<file path="src/rtl/sync_down_counter_ld_if.sv">
// Control and status bundle for the loadable down counter.
// The master drives the load/count controls; the slave (the counter) returns count and status.
interface sync_down_counter_ld_if #(
    parameter int WIDTH = 3
);
    logic             en;
    logic             load;
    logic [WIDTH-1:0] din;
    logic [1:0]       mode;
    logic [WIDTH-1:0] q;
    logic             zero;
    logic             tc;
    logic             busy;
    logic             borrow_out;

    modport master (
        output en, load, din, mode,
        input  q, zero, tc, busy, borrow_out
    );

    modport slave (
        input  en, load, din, mode,
        output q, zero, tc, busy, borrow_out
    );
endinterface

</file>
<file path="src/rtl/sync_down_counter_ld.sv">
// Synchronous loadable down counter with one-shot, auto-reload and wrap modes.
// All state advances on the falling edge of clk; rst is asynchronous and active-low.
module sync_down_counter_ld #(
    parameter int WIDTH = 3
) (
    input logic                  clk,
    input logic                  rst,
    sync_down_counter_ld_if.slave bus
);

    typedef enum logic [1:0] {
        IDLE = 2'b00,
        RUN  = 2'b01,
        DONE = 2'b10
    } state_t;

    localparam logic [1:0]       MODE_AUTO = 2'b01;
    localparam logic [1:0]       MODE_WRAP = 2'b10;
    localparam logic [WIDTH-1:0] CNT_ZERO  = {WIDTH{1'b0}};
    localparam logic [WIDTH-1:0] CNT_ONE   = {{(WIDTH-1){1'b0}}, 1'b1};
    localparam logic [WIDTH-1:0] CNT_MAX   = {WIDTH{1'b1}};

    state_t           state_r;
    state_t           state_s;
    logic [WIDTH-1:0] q_r;
    logic [WIDTH-1:0] q_s;
    logic [WIDTH-1:0] reload_r;
    logic [WIDTH-1:0] reload_s;
    logic [1:0]       mode_r;
    logic [1:0]       mode_s;
    logic             tc_r;
    logic             tc_s;
    logic             busy_r;

    // Next-state and next-count decode; load wins over en in every state.
    always_comb begin
        state_s  = state_r;
        q_s      = q_r;
        reload_s = reload_r;
        mode_s   = mode_r;
        tc_s     = 1'b0;
        if (bus.load) begin
            q_s      = bus.din;
            reload_s = bus.din;
            mode_s   = bus.mode;
            if ((bus.din != CNT_ZERO) || (bus.mode == MODE_WRAP)) begin
                state_s = RUN;
            end else begin
                state_s = DONE;
            end
        end else begin
            case (state_r)
                RUN: begin
                    if (!bus.en) begin
                        state_s = RUN;
                    end else if (q_r > CNT_ONE) begin
                        q_s = q_r - CNT_ONE;
                    end else if (q_r == CNT_ONE) begin
                        q_s  = CNT_ZERO;
                        tc_s = 1'b1;
                        if ((mode_r == MODE_AUTO) || (mode_r == MODE_WRAP)) begin
                            state_s = RUN;
                        end else begin
                            state_s = DONE;
                        end
                    end else begin
                        // Count already at zero: reload, wrap, or settle (reserved acts as one-shot).
                        case (mode_r)
                            MODE_AUTO: q_s = reload_r;
                            MODE_WRAP: q_s = CNT_MAX;
                            default:   state_s = DONE;
                        endcase
                    end
                end
                IDLE:    state_s = IDLE;
                DONE:    state_s = DONE;
                default: state_s = IDLE;
            endcase
        end
    end

    // Falling-edge state and output registers with asynchronous clear.
    always_ff @(negedge clk or negedge rst) begin
        if (!rst) begin
            state_r  <= IDLE;
            q_r      <= CNT_ZERO;
            reload_r <= CNT_ZERO;
            mode_r   <= 2'b00;
            tc_r     <= 1'b0;
            busy_r   <= 1'b0;
        end else begin
            state_r  <= state_s;
            q_r      <= q_s;
            reload_r <= reload_s;
            mode_r   <= mode_s;
            tc_r     <= tc_s;
            busy_r   <= (state_s == RUN);
        end
    end

    assign bus.q          = q_r;
    assign bus.tc         = tc_r;
    assign bus.busy       = busy_r;
    assign bus.zero       = (q_r == CNT_ZERO);
    assign bus.borrow_out = bus.en & (q_r == CNT_ZERO) & busy_r;

endmodule

</file>
<file path="src/flat_wrapper.sv">
// flat-port wrapper written by rule: the top's interface ports become plain ports
module sync_down_counter_ld_flat 
#(
    parameter int WIDTH = 3
)
  (clk, rst, bus_en, bus_load, bus_din, bus_mode, bus_q, bus_zero, bus_tc, bus_busy, bus_borrow_out);
  sync_down_counter_ld_if #(.WIDTH(WIDTH)) bus_i ();
  input logic clk;
  input logic rst;
  input wire logic [$bits(bus_i.en)-1:0] bus_en;
  input wire logic [$bits(bus_i.load)-1:0] bus_load;
  input wire logic [$bits(bus_i.din)-1:0] bus_din;
  input wire logic [$bits(bus_i.mode)-1:0] bus_mode;
  output wire logic [$bits(bus_i.q)-1:0] bus_q;
  output wire logic [$bits(bus_i.zero)-1:0] bus_zero;
  output wire logic [$bits(bus_i.tc)-1:0] bus_tc;
  output wire logic [$bits(bus_i.busy)-1:0] bus_busy;
  output wire logic [$bits(bus_i.borrow_out)-1:0] bus_borrow_out;
  assign bus_i.en = bus_en;
  assign bus_i.load = bus_load;
  assign bus_i.din = bus_din;
  assign bus_i.mode = bus_mode;
  assign bus_q = bus_i.q;
  assign bus_zero = bus_i.zero;
  assign bus_tc = bus_i.tc;
  assign bus_busy = bus_i.busy;
  assign bus_borrow_out = bus_i.borrow_out;
  sync_down_counter_ld #(.WIDTH(WIDTH)) u_core (.clk(clk), .rst(rst), .bus(bus_i));
endmodule
</file>
<file path="config.mk">
export PLATFORM = ihp-sg13g2
export DESIGN_NAME = sync_down_counter_ld_flat
export DESIGN_NICKNAME = d
export VERILOG_FILES = /design/src/rtl/sync_down_counter_ld_if.sv /design/src/rtl/sync_down_counter_ld.sv /design/src/flat_wrapper.sv
export SDC_FILE = /design/constraint.sdc
export NUM_CORES = 1
export LEC_CHECK = 0
export BUFFER_PORTS_ARGS = -buffer_cell sg13g2_buf_2
export CORE_AREA = 24 24 87 90
export CTS_BUF_LIST = sg13g2_buf_8
export DETAILED_ROUTE_END_ITERATION = 10
export DIE_AREA = 0 0 111 114
export GPL_ROUTABILITY_DRIVEN = 0
export PLACE_DENSITY_LB_ADDON = 0.15
export SYNTH_ARGS = -nofsm -noshare
export SYNTH_HDL_FRONTEND = slang
export SYNTH_SLANG_ARGS = --single-unit
</file>
<file path="constraint.sdc">
create_clock -name clk -period 0.9 [get_ports clk]
set_clock_uncertainty 0.15 [all_clocks]
set_input_delay 0.135 -clock clk [delete_from_list [all_inputs] [get_ports clk]]
set_output_delay 0.135 -clock clk [all_outputs]
set_load 0.1 [all_outputs]
</file>
; ---- Word level (Yosys, flattened, before mapping)
; Index checks and enable logic that the tools add are counted.
[classes]
n_addsub = 1
n_lt_le_gt_ge = 1
reduce_logical = 9
muxes = 19
shift = 0
n_bitwise = 2
div = 0
eq_ne = 7
mul = 0
[op_table]
columns = operator, n
row1 = $mux W3, 5
row2 = $mux W2, 7
row3 = $eq A2 B1 Y1 const B, 3
row4 = $eq A2 B2 Y1 const B, 3
row5 = $pmux W3 S2, 1
row6 = $mux W1, 5
row7 = $reduce_bool A5 Y1, 1
row8 = $pmux W2 S2, 1
row9 = $reduce_bool A2 Y1, 2
row10 = $eq A3 B1 Y1 const B, 1
row11 = $gt A3 B1 Y1 const B, 1
row12 = $logic_not A3 Y1, 1
row13 = $reduce_and A3 Y1, 1
row14 = $reduce_bool A3 Y1, 1
row15 = $sub A3 B1 Y3 const B, 1
row16 = $and A1 B1 Y1, 2
row17 = $logic_or A1 B1 Y1, 2
row18 = $reduce_or A2 Y1, 1
[totals]
input_bits = 9
ff_bits = 12
out_inout_bits = 7
ram_bits = 0
latch_bits = 0
n_memories = 0
rom_bits = 0
elab_cells = 45

; ---- Logic depth before layout (Yosys ltp)
[logic_depth]
depth_word = 9
ltp_mapped = 5
mapped_depth_nobuf = 4

==> results by group <==
Routing
  • Wire per inst: 24.2 um
  • Via-per-instance ratio: 5.40
  • Metal2 WL: 1810 um
  • DRC errors left: 0
  • Via count: 675
  • Post-Route WL: 3030 um
  • Initial drt markers: 43
  • Routed Metal3 length: 1090 um
  • Pre-antenna DRT Iters: 4
  • ANT nets after route: 0
  • WL Metal4: 129 um

Worst setup path
  • Worst endpoint data arrival time: 1.20 ns
  • CP max stage delay: 0.18 ns
  • Worst path depth: 3
  • Worst setup SP type: flip-flop
  • CP max FO: 2
  • Crit path cell chain: nor3_2 > and3_2 > buf_16
  • WP data required: 0.61 ns
  • CP Buf/Inv Count: 1
  • R2R depth: 6
  • CP Capture Type: output port
  • Slowest cell on crit path: dfrbpq_2
  • Crit-path leading delay family: simple AND/OR/NAND/NOR gates
  • Setup CP Type: flip-flop to output port

Synthesis
  • Mapped Area: 1180 um^2
  • Largest family of logic cells by synthesized area: simple AND/OR/NAND/NOR gates
  • Synth Instances: 64
  • Yosys synthesis warning count: 1
  • Syn nets: 73
  • Simple-Gate Fraction of Synth Area: 0.214
  • Compound-Gate Fraction of Synth Area: 0.114
  • Synth unique cells: 27
  • Sequential share of the synthesized area: 0.457
  • Largest area contributor in the netlist: dfrbpq_1
  • FF+latch count, synth: 11
  • Mapped Avg Cell Area: 18.4 um^2
  • Synth top area share: 0.457
  • Xor and xnor fraction of the mapped netlist area: 0.0246
  • Mux share of post-synthesis cell area: 0.0769
  • Top cells by area, synth: dfrbpq_1 (46%), buf_16 (7.7%), mux2_1 (7.7%)

CTS
  • Htree depth: 1
  • Clock sinks: 11
  • CTS hold repair buffers: 0
  • CTS tree: done
  • Root buffer cell: buf_8
  • Cts bufs inserted: 3
  • Reg clk slew, reported paths: 0.02 ns
  • Worst skew pair latency: 0.18 ns
  • CTS Buffer Depth: 2

Die
  • Starting Density: 0.310
  • Die ar.: 12700 um^2
  • Core footprint: 3800 um^2
  • # IOs: 16
  • Rows: 16
  • DIE HEIGHT: 114 um
  • Die Width: 111 um
  • Tap Cells: 0

Timing
  • Worst hold slack: 0.146 ns
  • Slew @ Worst Pin: 0.147 ns
  • Pins over their fanout limit: 0
  • Setup TNS: -5.24 ns
  • Max Slew Vio Count: 0
  • Slew HR: 0.942
  • Final setup viols: 18
  • Final Worst Setup Slack: -0.583 ns
  • Final Hold Fails: 0
  • RSZ-0062 raised after global routing: yes

Flow run
  • Max-cap violation count: 0

Layout
  • Commonest cells after routing, fill and taps aside: buf_1 (20), inv_1 (15), buf_16 (14), buf_8 (10), buf_2 (7)
  • Layout area overhead: 95.5%
  • Fraction of layout cells with a size suffix above 1: 0.400
  • Most common cell after layout, fill and taps aside: buf_1
  • Nets: 135
  • Non-filler instance count after layout: 125
  • Number of diodes: 0
  • Fillers: 187

Power
  • Switching Share: 0.276
  • Worst VDD drop: 0.00500 V
  • Gate power share: 0.331
  • Pwr dens: 803 nW/um^2
  • Sequential Power Share: 0.401
  • Int Pwr: 1.34 mW
  • Clock share of power: 0.268
  • Psw: 510 uW
  • Leakage: 125 nW

GRT
  • Global Route Usage Sum: 0.0324
  • First-pass GRT wire length: 4350 um
  • Initial antenna violation count: 0
  • Grt total ovfl: 0
  • Pin count of the biggest net entering global routing: 9
  • Number of global-route vias before repair: 660

Outcome
  • Failing checks: negative setup slack
  • Status: complete, but fails checks

Min path
  • WHS Path Cells: 2
  • Worst min path class: flip-flop to flip-flop

Place
  • Buffers on Ports: 15
  • Placed cell count: 103
  • Final HPWL DP: 2030 um
worst paths after layout:
path | from | end | slack (ns)
max reg2reg | u_core.bus.q[1]$_DFFE_NN0P_ | u_core.bus.q[0]$_DFFE_NN0P_ | -0.30
min reg2reg | u_core.reload_r[1]$_DFFE_NN0P_ | u_core.reload_r[1]$_DFFE_NN0P_ | 0.15
max in group asynchronous | rst | u_core.bus.q[0]$_DFFE_NN0P_ | 0.05
min | u_core.reload_r[1]$_DFFE_NN0P_ | u_core.reload_r[1]$_DFFE_NN0P_ | 0.15
min in group asynchronous | rst | u_core.mode_r[1]$_DFFE_NN0P_ | 0.52
max | u_core.bus.q[0]$_DFFE_NN0P_ | bus_borrow_out | -0.58
what timing repair did:
action / CTS / global route
pin swaps: 8 / 2
setup endpoints to repair: 18 / 18
resized for setup: 30 / 18
setup buffers: 4 / 7
sequential cells by signal (all words and copies together), names as in the netlist:
name             cells
u_core.reload_r      3
u_core.state_r       1
u_core.bus.tc        1
u_core.mode_r        2
u_core.bus.q         3
u_core.bus.busy      1
worst min-delay path: cells and delay by family (launching register included):
family	cells	cell delay [ns]
buffers and inverters	1	0.03
DFF	1	0.18
AOI/OAI and AO/OA	1	0.05
cell type report:
class / instances / area [um^2] / share of cell area
Clock inverter: 12 / 65.3 / 0.0283
Timing Repair Buffer: 51 / 1050 / 0.456
Sequential cell: 11 / 548 / 0.238
Clock buffer: 3 / 70.8 / 0.0307
Multi-Input combinational cell: 44 / 546 / 0.237
Inverter: 4 / 23.6 / 0.0102
logic make-up (layout without fill, tap and decap cells):
family          Yosys count  in the layout
flops                    11             11
compound gates           13             13
mux                       5              5
xor+xnor                  2              2
simple gates             24             24
buf+inv                   9             70
power groups by stage:
stage                     clock, mW  combinational, mW  sequential, mW
after floorplan              0.0568              0.210           0.847
after global placement       0.0568              0.489           0.744
after detailed placement     0.0568              0.492           0.744
after CTS                     0.499              0.579           0.742
after global routing          0.534              0.641           0.745
final                         0.497              0.613           0.742
cell usage after synthesis:
library cell and number:
xor2_1 1, buf_2 1, a22oi_1 2, nor4_2 1
buf_1 1, o21ai_1 4, inv_1 5, or2_1 1
nand2_1 2, nor2_1 1, buf_16 2, dfrbpq_1 11
a21o_1 2, nor2b_1 3, or4_1 1, nand2b_1 3
nand3b_1 1, nor3_2 1, a21oi_2 1, xnor2_1 1
nand3_1 1, and2_1 1, nor3_1 3, mux2_1 5
and3_1 1, nor4_1 4, a21oi_1 4
per-layer routing:
layer   part of all wire  track usage
Metal4             0.043            0
Metal3              0.36       0.0389
Metal5                 0            0
Metal2              0.60       0.0991
stage by stage:
stage / total power [mW] / setup WS, ns / utilization / cell area [um^2]
floorplan: 1.11 / -1.27 / - / 1240
global placement: 1.29 / -0.488 / 0.457 / 1740
detailed placement: 1.29 / -0.495 / 0.457 / 1740
CTS: 1.82 / -0.599 / 0.572 / 2170
global route: 1.92 / -0.627 / 0.606 / 2310
finish: 1.85 / -0.583 / 0.606 / 2310
Power figures use the tool's default switching activity.
